File: src/rtl/fila_amostras_mc.sv
// Per-channel PCM FIFOs that emit interleaved sets ch0..chN-1; an accepted error flushes all samples.
// Write-to-output latency 1 cycle; valid/ready on both sides. `FILA_AMOSTRAS_SATURACAO_EN adds input saturation.

module fila_amostras_mc_fifo #(
  parameter int LARG = 16,
  parameter int PROF = 4
) (
  input  logic            clk,
  input  logic            limpa_i,
  input  logic            push_i,
  input  logic [LARG-1:0] dado_i,
  input  logic            pop_i,
  output logic [LARG-1:0] cabeca_o,
  output logic            cheio_o,
  output logic            vazio_o
);
  localparam int AW = $clog2(PROF);

  logic [AW:0]     wr_q, wr_d, rd_q, rd_d;
  logic [LARG-1:0] mem_q [PROF];
  logic            escreve, le;

  assign cheio_o  = (wr_q[AW] != rd_q[AW]) && (wr_q[AW-1:0] == rd_q[AW-1:0]);
  assign vazio_o  = (wr_q == rd_q);
  assign cabeca_o = mem_q[rd_q[AW-1:0]];
  assign escreve  = push_i && !cheio_o && !limpa_i;
  assign le       = pop_i && !vazio_o && !limpa_i;

  always_comb begin
    wr_d = wr_q;
    rd_d = rd_q;
    if (limpa_i) begin
      wr_d = '0;
      rd_d = '0;
    end else begin
      if (escreve) wr_d = wr_q + (AW+1)'(1);
      if (le)      rd_d = rd_q + (AW+1)'(1);
    end
  end

  always_ff @(posedge clk) begin
    wr_q <= wr_d;
    rd_q <= rd_d;
  end

  always_ff @(posedge clk) begin
    if (escreve) mem_q[wr_q[AW-1:0]] <= dado_i;
  end
endmodule

module fila_amostras_mc #(
  parameter int NUM_CANAIS   = 2,
  parameter int LARG_AMOSTRA = 16,
  parameter int PROFUNDIDADE = 4,
  parameter int LARG_ERRO    = 8,
  localparam int LC = (NUM_CANAIS > 1) ? $clog2(NUM_CANAIS) : 1
) (
  input  logic                    clk,
  input  logic                    reset,
  input  logic                    amostra_in_valid,
  output logic                    amostra_in_ready,
  input  logic [LC-1:0]           amostra_in_canal,
  input  logic [LARG_AMOSTRA-1:0] amostra_in_dado,
`ifdef FILA_AMOSTRAS_SATURACAO_EN
  input  logic [LARG_AMOSTRA+1:0] amostra_in_larga,
  output logic [15:0]             contagem_saturacao,
`endif
  output logic                    amostra_out_valid,
  input  logic                    amostra_out_ready,
  output logic [LC-1:0]           amostra_out_canal,
  output logic [LARG_AMOSTRA-1:0] amostra_out_dado,
  output logic                    amostra_out_fim,
  input  logic                    erro_in_valid,
  output logic                    erro_in_ready,
  input  logic [LARG_ERRO-1:0]    erro_in_codigo,
  output logic                    erro_out_valid,
  input  logic                    erro_out_ready,
  output logic [LARG_ERRO-1:0]    erro_out_codigo,
  output logic [NUM_CANAIS-1:0]   cheio
);
  typedef enum logic {OCIOSO, EMITINDO} estado_t;

  estado_t                 estado_q, estado_d;
  logic [LC-1:0]           canal_saida_q, canal_saida_d;
  logic                    erro_out_valid_q, erro_out_valid_d;
  logic [LARG_ERRO-1:0]    erro_out_codigo_q, erro_out_codigo_d;
  logic [LARG_AMOSTRA-1:0] cabeca [NUM_CANAIS];
  logic [NUM_CANAIS-1:0]   vazio;
  logic [LARG_AMOSTRA-1:0] dado_wr, dado_saida;
  logic                    canal_in_ok, cheio_sel, erro_aceito, wr_ok, pop_ok, ultimo, limpa;

  assign canal_in_ok = 32'(amostra_in_canal) < NUM_CANAIS;

  always_comb begin
    cheio_sel  = 1'b0;
    dado_saida = '0;
    for (int c = 0; c < NUM_CANAIS; c++) begin
      if (amostra_in_canal == LC'(c)) cheio_sel  = cheio[c];
      if (canal_saida_q == LC'(c))    dado_saida = cabeca[c];
    end
  end

  assign erro_in_ready    = !erro_out_valid_q || erro_out_ready;
  assign erro_aceito      = erro_in_valid && erro_in_ready;
  assign limpa            = reset || erro_aceito;
  assign amostra_in_ready = !cheio_sel && !erro_in_valid;
  assign wr_ok            = amostra_in_valid && amostra_in_ready && canal_in_ok && !erro_aceito;

  // Once a set has started every channel is known to hold its sample, so EMITINDO needs no check.
  assign ultimo            = (canal_saida_q == LC'(NUM_CANAIS-1));
  assign amostra_out_valid = !erro_in_valid && ((estado_q == EMITINDO) || (vazio == '0));
  assign amostra_out_canal = canal_saida_q;
  assign amostra_out_dado  = dado_saida;
  assign amostra_out_fim   = ultimo;
  assign pop_ok            = amostra_out_valid && amostra_out_ready && !erro_aceito;

  assign erro_out_valid  = erro_out_valid_q;
  assign erro_out_codigo = erro_out_codigo_q;

`ifdef FILA_AMOSTRAS_SATURACAO_EN
  logic        satura;
  logic [15:0] contagem_q, contagem_d;

  // Top three bits equal means the value already fits in LARG_AMOSTRA signed bits.
  assign satura = !((amostra_in_larga[LARG_AMOSTRA+1] == amostra_in_larga[LARG_AMOSTRA]) &&
                    (amostra_in_larga[LARG_AMOSTRA] == amostra_in_larga[LARG_AMOSTRA-1]));

  always_comb begin
    dado_wr = amostra_in_larga[LARG_AMOSTRA-1:0];
    if (satura)
      dado_wr = amostra_in_larga[LARG_AMOSTRA+1] ? {1'b1, {(LARG_AMOSTRA-1){1'b0}}}
                                                 : {1'b0, {(LARG_AMOSTRA-1){1'b1}}};
  end

  always_comb begin
    contagem_d = contagem_q;
    if (erro_aceito)
      contagem_d = '0;
    else if (wr_ok && satura && (contagem_q != 16'hFFFF))
      contagem_d = contagem_q + 16'd1;
  end

  always_ff @(posedge clk) begin
    if (reset) contagem_q <= '0;
    else       contagem_q <= contagem_d;
  end

  assign contagem_saturacao = contagem_q;
`else
  assign dado_wr = amostra_in_dado;
`endif

  for (genvar g = 0; g < NUM_CANAIS; g++) begin : g_canal
    fila_amostras_mc_fifo #(
      .LARG (LARG_AMOSTRA),
      .PROF (PROFUNDIDADE)
    ) u_fifo (
      .clk      (clk),
      .limpa_i  (limpa),
      .push_i   (wr_ok && (amostra_in_canal == LC'(g))),
      .dado_i   (dado_wr),
      .pop_i    (pop_ok && (canal_saida_q == LC'(g))),
      .cabeca_o (cabeca[g]),
      .cheio_o  (cheio[g]),
      .vazio_o  (vazio[g])
    );
  end

  always_comb begin
    estado_d      = estado_q;
    canal_saida_d = canal_saida_q;
    if (erro_aceito) begin
      estado_d      = OCIOSO;
      canal_saida_d = '0;
    end else if (pop_ok) begin
      if (ultimo) begin
        estado_d      = OCIOSO;
        canal_saida_d = '0;
      end else begin
        estado_d      = EMITINDO;
        canal_saida_d = canal_saida_q + LC'(1);
      end
    end
  end

  always_comb begin
    erro_out_valid_d  = erro_out_valid_q;
    erro_out_codigo_d = erro_out_codigo_q;
    if (erro_aceito) begin
      erro_out_valid_d  = 1'b1;
      erro_out_codigo_d = erro_in_codigo;
    end else if (erro_out_ready) begin
      erro_out_valid_d  = 1'b0;
    end
  end

  always_ff @(posedge clk) begin
    if (reset) begin
      estado_q          <= OCIOSO;
      canal_saida_q     <= '0;
      erro_out_valid_q  <= 1'b0;
      erro_out_codigo_q <= '0;
    end else begin
      estado_q          <= estado_d;
      canal_saida_q     <= canal_saida_d;
      erro_out_valid_q  <= erro_out_valid_d;
      erro_out_codigo_q <= erro_out_codigo_d;
    end
  end
endmodule

File: config.mk
export PLATFORM = asap7
export DESIGN_NAME = fila_amostras_mc
export DESIGN_NICKNAME = d
export VERILOG_FILES = /design/src/rtl/fila_amostras_mc.sv
export SDC_FILE = /design/constraint.sdc
export NUM_CORES = 1
export LEC_CHECK = 0
export ABC_AREA = 1
export BUFFER_PORTS_ARGS = -buffer_cell BUFx3_ASAP7_75t_R
export CORE_UTILIZATION = 66
export CORNER = TC
export CTS_CLUSTER_SIZE = 30
export DETAILED_ROUTE_END_ITERATION = 8
export PLACE_DENSITY = 0.94
export SETUP_SLACK_MARGIN = 2.0
export SYNTH_ARGS = -nofsm -noshare
export SYNTH_HDL_FRONTEND = slang
export SYNTH_HIERARCHICAL = 1
export SYNTH_MINIMUM_KEEP_SIZE = 0
export SYNTH_SLANG_ARGS = --single-unit
File: constraint.sdc
# times in ps, capacitances in fF
create_clock -name clk -period 650 [get_ports clk]
set_input_delay 97.5 -clock clk [delete_from_list [all_inputs] [get_ports clk]]
set_output_delay 97.5 -clock clk [all_outputs]
set_load 1 [all_outputs]
# --- Yosys cells after proc, flatten, opt, wreduce, memory -nomap -nowiden ---
# Memory sizes are Yosys's and may differ from the RTL's. A register that Yosys moved wholly into a read port is not among the register bits.
# Cells that the tools add are included.
word_totals:
  reg_bits: 23
  out_inout_bits: 32
  mem_count: 2
  word_cells: 73
  ram_bits: 128
  inputBits: 31
classes:
  eq_ne: 6
  n_reduce_logical: 36
  muxes: 14
  addsub: 5
  n_bitwise: 2
mem_list:
  columns: ["memory", "depth", "width", "rd", "rd_clocked_by_memory_dff", "write_ports", "line", "source"]
  rows:
  - ["g_canal[0].u_fifo.mem_q", 4, 16, 1, 1, 1, "20", "logic [LARG-1:0] mem_q [PROF];"]
  - ["g_canal[1].u_fifo.mem_q", 4, 16, 1, 1, 1, "20", null]
ops:
  columns: ["op", "n"]
  rows:
  - ["$logic_and A1 B1 Y1", 21]
  - ["$mux W16", 1]
  - ["$add A3 B1 Y3 const B", 4]
  - ["$logic_not A1 Y1", 9]
  - ["$mux W1", 9]
  - ["$mux W2", 4]
  - ["$eq A3 B3 Y1", 2]
  - ["$eq A2 B2 Y1", 2]
  - ["$logic_or A1 B1 Y1", 3]
  - ["$logic_not A2 Y1", 1]
  - ["$ne A1 B1 Y1", 2]
  - ["$not A1 Y1", 2]
  - ["$reduce_bool A2 Y1", 1]
  - ["$reduce_or A2 Y1", 1]
  - ["$add A1 B1 Y1 const B", 1]

# --- Logic depth before layout (Yosys ltp) ---
# Gate-level depths: netlist of the first run.
depth:
  word_depth: 12
  ltp_mapped: 17
  ltp_nobuf: 14

# --- Cells and area by module ---
# Netlist of the first run, hierarchy kept.
modules_own_cells:
  columns: ["mod", "area_per_inst_um2", "n_inst", "cells_per_inst", "seq_area_each_um2"]
  rows:
  - ["fila_amostras_mc_fifo at g_canal[1].u_fifo", 63.131, 1, 498, 20.995]
  - ["fila_amostras_mc_fifo at g_canal[0].u_fifo", 63.073, 1, 498, 20.995]
  - ["fila_amostras_mc", 10.862, 1, 96, 2.916]

# --- Least setup slack after synthesis of the first run ---
# No wires, ideal clock.
synth_path:
  path_type: "reg-to-reg"
  startpoint: "register g_canal[0].u_fifo.rd_q[1]"
  endpoint: "memory g_canal[0].u_fifo.mem_q[3][10]"
  t_required_ps: 629.5
  setup_slack_ps: 200.4
  arrival_ps: 429.1
  stages_incl_launch_ff: 16
  path_cell_list: "DFFHQNx1 > XNOR2x1 > NAND2x2 > NOR2x2 > BUFx2 > INVx1 > NOR2x1 > NOR3x1 > NAND2x1 > NOR2x1 > NAND2x2 > INVx1 > NAND2x2 > BUFx2 > OAI21x1 > NAND2x2"
synth_via:
  elab_chain_len: 12
  elab_cells_between_ends: 13
  classes_between: "1 x eq/ne; 3 x mux; 9 x reduce/logical"
synth_lines:
  columns: ["item", "line", "source"]
  rows:
  - ["from (decl)", "19", "logic [AW:0] wr_q, wr_d, rd_q, rd_d;"]
  - ["from (signal assigned)", "43", "rd_q <= rd_d;"]
  - ["$eq A2 B2 Y1", "23", "assign cheio_o = (wr_q[AW] != rd_q[AW]) && (wr_q[AW-1:0] == rd_q[AW-1:0]);"]
  - ["$logic_and A1 B1 Y1", "23", null]
  - ["net cheio[0]", "79", "output logic [NUM_CANAIS-1:0] cheio"]
  - ["$mux W1", "98", "if (amostra_in_canal == LC'(c)) cheio_sel = cheio[c];"]
  - ["$logic_not A1 Y1", "106", "assign amostra_in_ready = !cheio_sel && !erro_in_valid;"]
  - ["$logic_and A1 B1 Y1", "106", null]
  - ["net amostra_in_ready", "61", "output logic amostra_in_ready,"]
  - ["$logic_and A1 B1 Y1 (2 in series)", "107", "assign wr_ok = amostra_in_valid && amostra_in_ready && canal_in_ok && !erro_aceito;"]
  - ["$logic_and A1 B1 Y1", "160", ".push_i (wr_ok && (amostra_in_canal == LC'(g))),"]
  - ["$logic_and A1 B1 Y1 (2 in series)", "26", "assign escreve = push_i && !cheio_o && !limpa_i;"]
  - ["$mux W1", "47", "if (escreve) mem_q[wr_q[AW-1:0]] <= dado_i;"]
  - ["$mux W1 (not written as such)", "47", null]
  - ["to (decl)", "20", null]
# The timed path passes the listed nets, and every way through them passes these cells.

==> summary.md, run 1 <==
| Metric | Value |
|---|---|
| Mapped cell area | `137.1 sq um` |
| Root Buffer | `BUFx4` |
| Pre-antenna DRT Iters | `4` |
| Crit Path Class | `flop to output pin` |
| Core Rows | `53` |
| Most frequent cells in the layout | `NAND2x1, INVx1, DFFHQNx1, AO21x1, OAI21x1` |
| Nets@finish | `between 1,000 and 1,500` |
| Count of final setup violators | `0` |
| Hold Fails Final Rpt | `0` |
| Post-cts resize count | `0` |
| Adder-cell share of the synthesized area | `0` |
| Clock sink count | `154` |
| Average instance area after synthesis | `between 0.1 and 0.15 sq um` |
| Worst Min Path Start | `erro_in_codigo[7]` |
| Antenna Diode Count | `0` |
| Max Fclk | `1791 MHz` |
| Fin crit period | `558.3 ps` |
| Largest net degree at the start of global routing | `51` |
| Hold Path Class | `input port to flop` |
| Chip height | `16.41 um` |
| FF-to-FF setup slack | `112 ps` |
| Hold depth | `3` |
| Status | `complete, no violations` |
| Clk_skew | `approximately 8.2 ps` |
| Simple-gate share of the synthesized area | `0.3094` |
| GPL Wtd Cong | `0.5624` |
| RSZ-0062 raised after global routing | `false` |
| Worst reg2reg endpoint | `g_canal[0].u_fifo/mem_q[1][14]` |
| Pwr dens | `around 5400 nW/um^2` |
| Power Total | `786.6 uW` |
| Remaining DRCs | `0` |
| Sw Ratio | `0.2445` |
| Sequential area share after synthesis | `0.3276` |
| Yosys warnings | `34` |
| R2R Path Start | `g_canal[1].u_fifo/wr_q[0]` |
| Internal power | `594.1 uW` |
| Vias in the first global route | `8,445` |
| Port bufs | `62` |
| Post-CTS setup buffers | `0` |
| Synth area leader | `DFFHQNx1` |
| Gate power share | `0.162` |
| Vias per inst | `7.260` |
| Area Overhead vs Synth | `7.094%` |
| Clock latency on the worst-skew pair | `between 80 and 90 ps` |
| CTS H-tree depth | `4` |
| Critical Path RT | `553 ps` |
| GRT Util Overall | `0.1205` |
| First-pass GRT wire length | `between 4000 and 5000 um` |
| Area share of the largest cell type after synthesis | `0.3276` |
| Initial Util | `0.6668` |
| Post-route ant nets | `0` |
| Die Width | `16.41 um` |
| Mean routed wirelength per cell | `2.072 um` |
| Tcrit/Tclk final | `0.8589` |
| Xor and xnor fraction of the mapped netlist area | `0.01681` |
| Yosys reg bits | `between 150 and 200` |
| Max VDD drop | `about 2200 uV` |
| Syn Nets | `1,123` |
| Setup tns final | `0 ps` |
| Least-Margin Pin Slew | `241.7 ps` |
| Hold_buf cts | `0` |
| Crit-path max FO | `33` |
| Library cells used by synthesis | `27` |
| Initial DRC count | `190` |
| Die Area | `269.3 sq um` |
| Largest family of logic cells by synthesized area | `simple AND/OR/NAND/NOR gates` |
| Sequential power share | `0.405` |
| R2R cell count | `13` |
| Leak Pwr | `around 0.13 uW` |
| Rel. slew slack | `0.2446` |
| CTS tree | `built` |
| CTS Buffer Depth | `2` |
| Reg clk slew, reported paths | `17 ps` |
| Clock power share | `0.433` |
| Top post-synthesis cells by area | `DFFHQNx1, OAI21x1, NAND3x1` |
| Num CTS Buffers | `17` |
| Final WL | `2548 um` |
| Post-DP HPWL | `approximately 1700 um` |
| Fin. max-slew vios | `0` |
| Leftover overflow at the end of global routing | `0` |
| Compound-gate portion of the synthesized area | `0.2410` |
| Mapped Cells | `1,092` |
| Max Cap Viol | `0` |
| Crit path DAT | `461 ps` |
| Switching Power | `192.3 uW` |
| Core Region | `205.5 sq um` |
| Worst setup SP type | `flop` |
| Share of layout cells above drive strength 1 | `0.1797` |
| Hold EP | `erro_out_codigo[7]` |
| Commonest non-fill, non-tap cell in the layout | `NAND2x1` |
| DR vias | `8,930` |
| Critical path endpoint category | `output pin` |
| # IOs | `between 60 and 70` |
[metrics by stage]
step | util | hold WS (ps) | area (sq um) | cells | setup slack, ps
2_1_floorplan | - | 51.37 | 137.1 | 1092 | 200.4
3_3_place_gp | 0.6794 | 52.60 | 139.6 | 1198 | 122.0
3_5_place_dp | 0.6794 | 52.96 | 139.6 | 1198 | 113.7
4_1_cts | 0.7141 | 29.05 | 146.8 | 1230 | 102.8
5_1_grt | 0.7141 | 23.95 | 146.8 | 1230 | 76.03
6_report | 0.7141 | 29.23 | 146.8 | 1230 | 91.74
[how the worst max path moves through the flow]
stage | startpoint | end | slack, ps | cells after the start
6_report | flop | amostra_out_dado[8] | 92 | 8
3_5_place_dp | erro_out_ready | g_canal[0].u_fifo/mem_q[3][15] | 114 | 12
3_3_place_gp | erro_out_ready | g_canal[0].u_fifo/mem_q[3][3] | 122 | 12
2_1_floorplan | g_canal[0].u_fifo/rd_q[1] | g_canal[0].u_fifo/mem_q[3][10] | 200 | 15
5_1_grt | flop | amostra_out_dado[5] | 76 | 8
4_1_cts | flop | amostra_out_dado[5] | 103 | 8
[logic make-up (layout without fill, tap and decap cells)]
group	Yosys count	after routing
simple gates	366	366
buf+inv	239	271
compound gates	319	319
xor+xnor	14	14
flops	154	154
[Yosys cell counts]
master,n
OAI21x1,146
NAND2x2,47
NOR2x2,10
BUFx12f,3
INVx3,3
OA21x2,2
OR3x1,3
NAND2x1,169
AND2x2,19
NOR3x1,1
BUFx3,9
AOI21x1,24
INVx4,1
NOR2x1,19
AND3x1,2
BUFx2,41
XNOR2x1,4
DFFHQNx1,154
BUFx6f,6
AO21x1,146
INVx1,158
BUFx4f,12
INVx2,6
XNOR2x2,2
AO31x2,1
XOR2x2,8
NAND3x1,96
[sequential cells by signal, summed over array words and instances, names as in the netlist, named ones only]
register / flops
g_canal.u_fifo/rd_q: 6
erro_out_valid: 1
amostra_out_canal: 1
g_canal.u_fifo/mem_q: 128
g_canal.u_fifo/wr_q: 6
erro_out_codigo: 8
[power by group through the flow]
stage	sequential (uW)	combinational [uW]	clock (uW)
after detailed placement	328	127	0
final	319	127	341
after floorplan	327	96.1	0
after global placement	328	126	0
after CTS	319	128	341
after global routing	319	134	349
[layer usage]
layer | track usage | vias to the layer above | wire length [um]
M7 | 0 | - | 0
M3 | 0.2552 | 603 | 1318
M6 | 0 | 0 | 0
M2 | 0.2739 | 4785 | 871
M5 | 0.01839 | 0 | 30
M1 | - | 3503 | -
M4 | 0.03647 | 39 | 327
[critical path, cell delays in order, from the launching register on]
cell      delay [ps]
DFFHQNx1          50
BUFx3             49
INVx1            106
AO21x1            52
AO21x1            26
NAND2x1           15
AND2x2            22
AO21x1            16
BUFx3             18
[final cells by class]
| type | count | area, sq um |
|---|---|---|
| fill | 858 | 58.76 |
| sequential | 154 | 44.91 |
| timing repair buffer | 71 | 6.328 |
| clock buffer | 26 | 6.576 |
| multi-input combinational | 699 | 77.76 |
| clock inverter | 6 | 0.5686 |
| tap | 106 | 3.091 |
| inverter | 168 | 7.567 |
No activity file was read; power rests on OpenSTA's default activity.
==> run 2: changes to the inputs <==
- BUFFER_PORTS_ARGS: -buffer_cell BUFx3_ASAP7_75t_R -> unset
- CORE_UTILIZATION: 66 -> 69
- DONT_BUFFER_PORTS: unset -> 1
- PLACE_DENSITY: 0.94 -> 0.95
==> run 2 against run 1 <==
Effect of this change:
- register-to-register slack better by 57 ps
- design area is 4.3% lower
- first-iteration DRC count is 16% higher
- global-route usage is 0.069 points higher
- fmax is 2.7% higher
- sequential cell count stayed put
- non-clock buffer count is 61 lower
- count of clock-buffer cells in the layout is 1 higher
- clock skew is 2.4 ps lower
- clock power is 11% lower
- utilization is 1.3 points higher
- routed wire length is 0.63% lower
- largest power group is now registers
==> summary.md, run 2 (synthesis gave the netlist of run 1 again) <==
| Metric | Value |
|---|---|
| CP Capture Point | `amostra_out_dado[1]` |
| Core Region | `193.3 sq um (-5.9%)` |
| Flip-flop count of the largest register after layout | `128 (unchanged)` |
| Placed cell area | `134.3 sq um (-3.9%)` |
| Crit Path Class | `flop to output pin` |
| First-pass GRT wire length | `4062 um (-1.6%)` |
| Post-CTS setup buffers | `0 (unchanged)` |
| Remaining DRCs | `0 (unchanged)` |
| Antenna Diode Count | `0 (unchanged)` |
| Clk_skew | `5.718 ps (-2.441 ps)` |
| Fin crit period | `543.4 ps (-14.88 ps)` |
| Commonest non-fill, non-tap cell in the layout | `NAND2x1` |
| Vias per inst | `7.473 (+2.9%)` |
| Vias in the first global route | `8,236 (-2.5%)` |
| Post-DP HPWL | `1658 um (-1.8%)` |
| # IOs | `63 (unchanged)` |
| GPL Wtd Cong | `0.5665 (+0.73%)` |
| Crit path DAT | `446 ps (-15 ps)` |
| Share of layout cells above drive strength 1 | `0.1326 (-0.04707)` |
| Post-cts resize count | `0 (unchanged)` |
| Clock sink count | `154 (unchanged)` |
| Nets@finish | `1,081 (-5.3%)` |
| Area Overhead vs Synth | `2.542%` |
| Pwr dens | `5181 nW/um^2 (-3.3%)` |
| Port bufs | `0 (-100%)` |
| CTS tree | `built` |
| Hold_buf cts | `0 (unchanged)` |
| Leak Pwr | `0.1212 uW (-6.6%)` |
| Critical path endpoint category | `output pin` |
| Tcrit/Tclk final | `0.8360 (-0.02289)` |
| R2R cell count | `13 (unchanged)` |
| Rel. slew slack | `0.2524 (+0.007779)` |
| Count of final setup violators | `0 (unchanged)` |
| Core Rows | `51 (-3.8%)` |
| Hold slack final | `16.18 ps (-13.05 ps)` |
| DR vias | `8,706 (-2.5%)` |
| Mean routed wirelength per cell | `2.173 um (+4.9%)` |
| Crit-path max FO | `33 (unchanged)` |
| Post-route ant nets | `0 (unchanged)` |
| Final WL | `2532 um (-0.63%)` |
| Critical Path RT | `553 ps (about the same)` |
| Num CTS Buffers | `17 (unchanged)` |
| Setup tns final | `0 ps (unchanged)` |
| Die Width | `16.09 um (-1.9%)` |
| Worst setup SP type | `flop` |
| Clock latency on the worst-skew pair | `84 ps (-3 ps)` |
| Fin area | `140.6 sq um (-4.3%)` |
| Worst reg2reg endpoint | `g_canal[1].u_fifo/mem_q[3][9]` |
| GRT Util Overall | `0.1212 (+0.0006904)` |
| Max VDD drop | `2048 uV (-8.0%)` |
| Initial DRC count | `220 (+16%)` |
| Max Cap Viol | `0 (unchanged)` |
| RSZ-0062 raised after global routing | `false` |
| CTS Buffer Depth | `2 (unchanged)` |
| Hold Fails Final Rpt | `0 (unchanged)` |
| Fin. max-slew vios | `0 (unchanged)` |
| Largest net degree at the start of global routing | `52 (+2.0%)` |
| CTS H-tree depth | `4 (unchanged)` |
| Root Buffer | `BUFx4` |
| Hold Path Class | `input port to flop` |
| Die Area | `259.0 sq um (-3.8%)` |
| Leftover overflow at the end of global routing | `0 (unchanged)` |
| Pre-antenna DRT Iters | `4 (unchanged)` |
| Initial Util | `0.7090 (+0.04214)` |
| Chip height | `16.09 um (-1.9%)` |
| Least-Margin Pin Slew | `239.2 ps (-2.489 ps)` |
| Fill cells | `809 (-5.7%)` |
| FF-to-FF setup slack | `169 ps (+57 ps)` |
| Most frequent cells in the layout | `NAND2x1, INVx1, DFFHQNx1, AO21x1, OAI21x1` |
| Max Fclk | `1840 MHz (+2.7%)` |
| Status | `complete, no violations` |
| Reg clk slew, reported paths | `16 ps (about the same)` |
| R2R Path Start | `g_canal[0].u_fifo/wr_q[1]` |
## run 2: cell types whose count changed in the layout (fill, tap and decap cells not counted), sizes merged
cell | previous run | this run
BUF | 97 | 37
INV | 174 | 173
## run 2: worst min-delay path by stage
stage	from	cells past startpoint	to	slack [ps]
2_1_floorplan	erro_out_codigo[0]	1	erro_out_codigo[0]	51
3_3_place_gp	erro_out_codigo[7]	1	erro_out_codigo[7]	53
3_5_place_dp	erro_out_codigo[2]	1	erro_out_codigo[2]	53
4_1_cts	erro_in_codigo[7]	2	erro_out_codigo[7]	14
5_1_grt	erro_in_codigo[2]	2	erro_out_codigo[2]	11
6_report	erro_in_codigo[2]	2	erro_out_codigo[2]	16
## run 2: per-layer routing
layer	wire length, um	share of wire	global-route usage
M4	318	0.13	0.04262
M5	36	0.014	0.02048
M6	0	0	0
M3	1308	0.52	0.2565
M7	0	0	0
M2	868	0.34	0.2665
## run 2: area by class of cell
cell class                      instances  area [sq um]  area share
Tap cell                              102         2.974     0.02116
Timing Repair Buffer                   10         1.050    0.007469
Multi-Input combinational cell        699         77.76      0.5532
Sequential cell                       154         44.91      0.3195
Clock buffer                           27         5.905     0.04201
Clock inverter                          5        0.3937    0.002801
Inverter                              168         7.567     0.05384
## run 2: through the flow
stage	power (uW)	instances	utilization	worst slack (ps)
floorplan	422.6	1092	-	200.4
global placement	429.6	1133	0.6944	180.6
detailed placement	431.4	1133	0.6944	173.3
CTS	728.6	1165	0.7270	113.0
global route	741.6	1165	0.7270	92.45
finish	728.3	1165	0.7270	106.6
## run 2: critical path, cell delays in order, from the launching register on
cell and delay, ps:
DFFHQNx1 52, BUFx3 50, INVx1 113, AO21x1 50, AO21x1 25, NAND2x1 15
AND2x2 23, AO21x1 22
## run 2: power by group
part | internal, uW | switching (uW)
Clock | 193 | 112
Sequential | 309 | 9.61
Combinational | 50.0 | 54.4
Total | 552 | 176
==> run 3: changes to the inputs <==
- CORE_UTILIZATION: 69 -> 64
- PLACE_DENSITY: 0.95 -> 0.89
- clock period: 650 -> 500 ps (I/O delays scaled with it)
==> run 3 against run 2 <==
Effect of this change:
- count of clock-buffer cells in the layout shrank 3
- cell count grew 4.3%
- clock skew shrank 0.29 ps
- design area grew 2.0%
- routed wire length grew 3.2%
==> summary.md, run 3 (synthesis gave the netlist of run 1 again) <==
| Metric | Value |
|---|---|
| Gate power share | `0.166 (+0.023)` |
| Hold Fails Final Rpt | `0 (unchanged)` |
| Port bufs | `0 (unchanged)` |
| Max Fclk | `2260 MHz` |
| Switching Power | `242.4 uW (+38%)` |
| M4 routed WL | `289 um (-9.1%)` |
| Status | `complete, no violations` |
| Pwr dens | `6373 nW/um^2 (+23%)` |
| Clock sink count | `154 (unchanged)` |
| Internal power | `671.3 uW (+22%)` |
| Setup tns final | `0 ps (unchanged)` |
| Initial Util | `0.6570 (-0.05202)` |
| Vias per inst | `7.267 (-2.8%)` |
| Post-cts resize count | `0 (unchanged)` |
| Final WL | `2613 um (+3.2%)` |
| Max Cap Viol | `0 (unchanged)` |
| Fill cells | `983 (+22%)` |
| Vias in the first global route | `8,305 (+0.84%)` |
| CTS Buffer Depth | `2 (unchanged)` |
| Hold Path Class | `input port to flop` |
| Fin crit period | `442.5 ps` |
| Crit-path max FO | `20 (-39%)` |
| Clock power share | `0.380 (-0.039)` |
| M3 routed WL | `1345 um (+2.8%)` |
| Reg clk slew, reported paths | `16 ps (about the same)` |
| Rel. slew slack | `0.2165 (-0.03582)` |
| Fin. max-slew vios | `0 (unchanged)` |
| Core Region | `208.6 sq um (+7.9%)` |
| Flip-flop count of the largest register after layout | `128 (unchanged)` |
| Leftover overflow at the end of global routing | `0 (unchanged)` |
| Die Width | `16.63 um (+3.4%)` |
| # IOs | `63 (unchanged)` |
| Num CTS Buffers | `17 (unchanged)` |
| Post-route ant nets | `0 (unchanged)` |
| Share of layout cells above drive strength 1 | `0.1686 (+0.03598)` |
| Commonest non-fill, non-tap cell in the layout | `NAND2x1` |
| Most frequent cells in the layout | `NAND2x1, INVx1, DFFHQNx1, AO21x1, OAI21x1` |
| Largest net degree at the start of global routing | `52 (unchanged)` |
| Chip height | `16.63 um (+3.4%)` |
| Area Overhead vs Synth | `4.616%` |
| Critical Path RT | `425 ps (-128 ps)` |
| First-pass GRT wire length | `4129 um (+1.6%)` |
| Initial DRC count | `178 (-19%)` |
| Max VDD drop | `3460 uV (+69%)` |
| Mean routed wirelength per cell | `2.151 um (-1.0%)` |
| Sequential power share | `0.453 (+0.015)` |
| CTS tree | `built` |
| Pre-antenna DRT Iters | `6 (+2)` |
| Nets@finish | `1,128 (+4.3%)` |
| Wire length on M2 | `929 um (+7.0%)` |
| Least-Margin Pin Slew | `250.7 ps (+11.46 ps)` |
| Core Rows | `53 (+3.9%)` |
| Sw Ratio | `0.2653 (+0.02376)` |
| GRT Util Overall | `0.1156 (-0.005522)` |
| Leak Pwr | `0.1248 uW (+3.0%)` |
| Die Area | `276.7 sq um (+6.8%)` |
| Antenna Diode Count | `0 (unchanged)` |
| DR vias | `8,829 (+1.4%)` |
| CTS H-tree depth | `4 (unchanged)` |
| Crit Path Class | `flop to output pin` |
| Tcrit/Tclk final | `0.8851` |
| RSZ-0062 raised after global routing | `false` |
| Root Buffer | `BUFx4` |
| Critical path endpoint category | `output pin` |
| GPL Wtd Cong | `0.5693 (+0.49%)` |
| Post-DP HPWL | `1655 um (-0.19%)` |
| Worst setup SP type | `flop` |
| Core Util, Final | `0.6873 (-0.03972)` |
| Count of final setup violators | `0 (unchanged)` |
| Clk_skew | `5.428 ps (-0.2901 ps)` |
| Clock latency on the worst-skew pair | `84 ps (about the same)` |
| Crit path DAT | `368 ps (-78 ps)` |
| Remaining DRCs | `0 (unchanged)` |
-- run 3: layout make-up --
| class | count | area, sq um | share of cell area |
|---|---|---|---|
| clock buffers | 24 | 4.724 | 0.03294 |
| well taps | 106 | 3.091 | 0.02156 |
| inverters | 168 | 7.567 | 0.05277 |
| clock inverters | 7 | 0.6124 | 0.004270 |
| repair buffers | 57 | 4.739 | 0.03305 |
| flip-flops and latches | 154 | 44.91 | 0.3132 |
| multi-input cells | 699 | 77.76 | 0.5422 |
-- run 3: timing repair --
action                    in CTS  in global routing
hold buffers                  33                  0
setup buffers                  0                  0
hold endpoints to repair     124                  0
-- run 3: power by group through the flow --
| stage | clock [uW] | combinational (uW) | sequential (uW) |
|---|---|---|---|
| detailed placement | 0 | 136 | 426 |
| finish | 348 | 152 | 414 |
| global placement | 0 | 134 | 426 |
| CTS | 348 | 152 | 414 |
| floorplan | 0 | 125 | 424 |
| global route | 360 | 158 | 415 |
-- run 3: per-stage QoR --
stage               hold WS (ps)  worst slack, ps  instance area [sq um]  std cells  power (uW)
floorplan                  51.37            50.43                  137.1       1092       549.3
global placement           52.84            83.44                  135.7       1151       559.4
detailed placement         52.79            73.15                  135.7       1151       561.4
CTS                        4.395            56.35                  143.4       1215       914.0
global route               2.821            45.40                  143.4       1215       932.7
finish                     6.842            57.46                  143.4       1215       913.8
-- run 3: final timing paths --
path | depth (start not counted) | start | endpoint | slack (ps)
hold / removal | 3 | reset | erro_out_codigo[4] | 7
hold reg to reg | 1 | erro_out_codigo[4] | erro_out_codigo[4] | 53
setup / recovery | 7 | flop | amostra_out_dado[5] | 57
setup reg to reg | 13 | g_canal[0].u_fifo/rd_q[0] | g_canal[1].u_fifo/mem_q[1][13] | 63
-- run 3: routing by layer --
layer	up-vias	share of wire	global-route usage
M2	4804	0.36	0.2541
M3	503	0.51	0.2471
M7	-	0	0
M1	3473	-	-
M4	49	0.11	0.03812
M6	0	0	0
M5	0	0.019	0.02045
-- run 3: worst max-delay path, stage by stage, from the launching register on --
cell and delay, ps:
DFFHQNx1 55, INVx1 73, BUFx3 53, AO21x1 23, AO21x1 18, NAND2x1 11, AND2x2 20, AO21x1 28
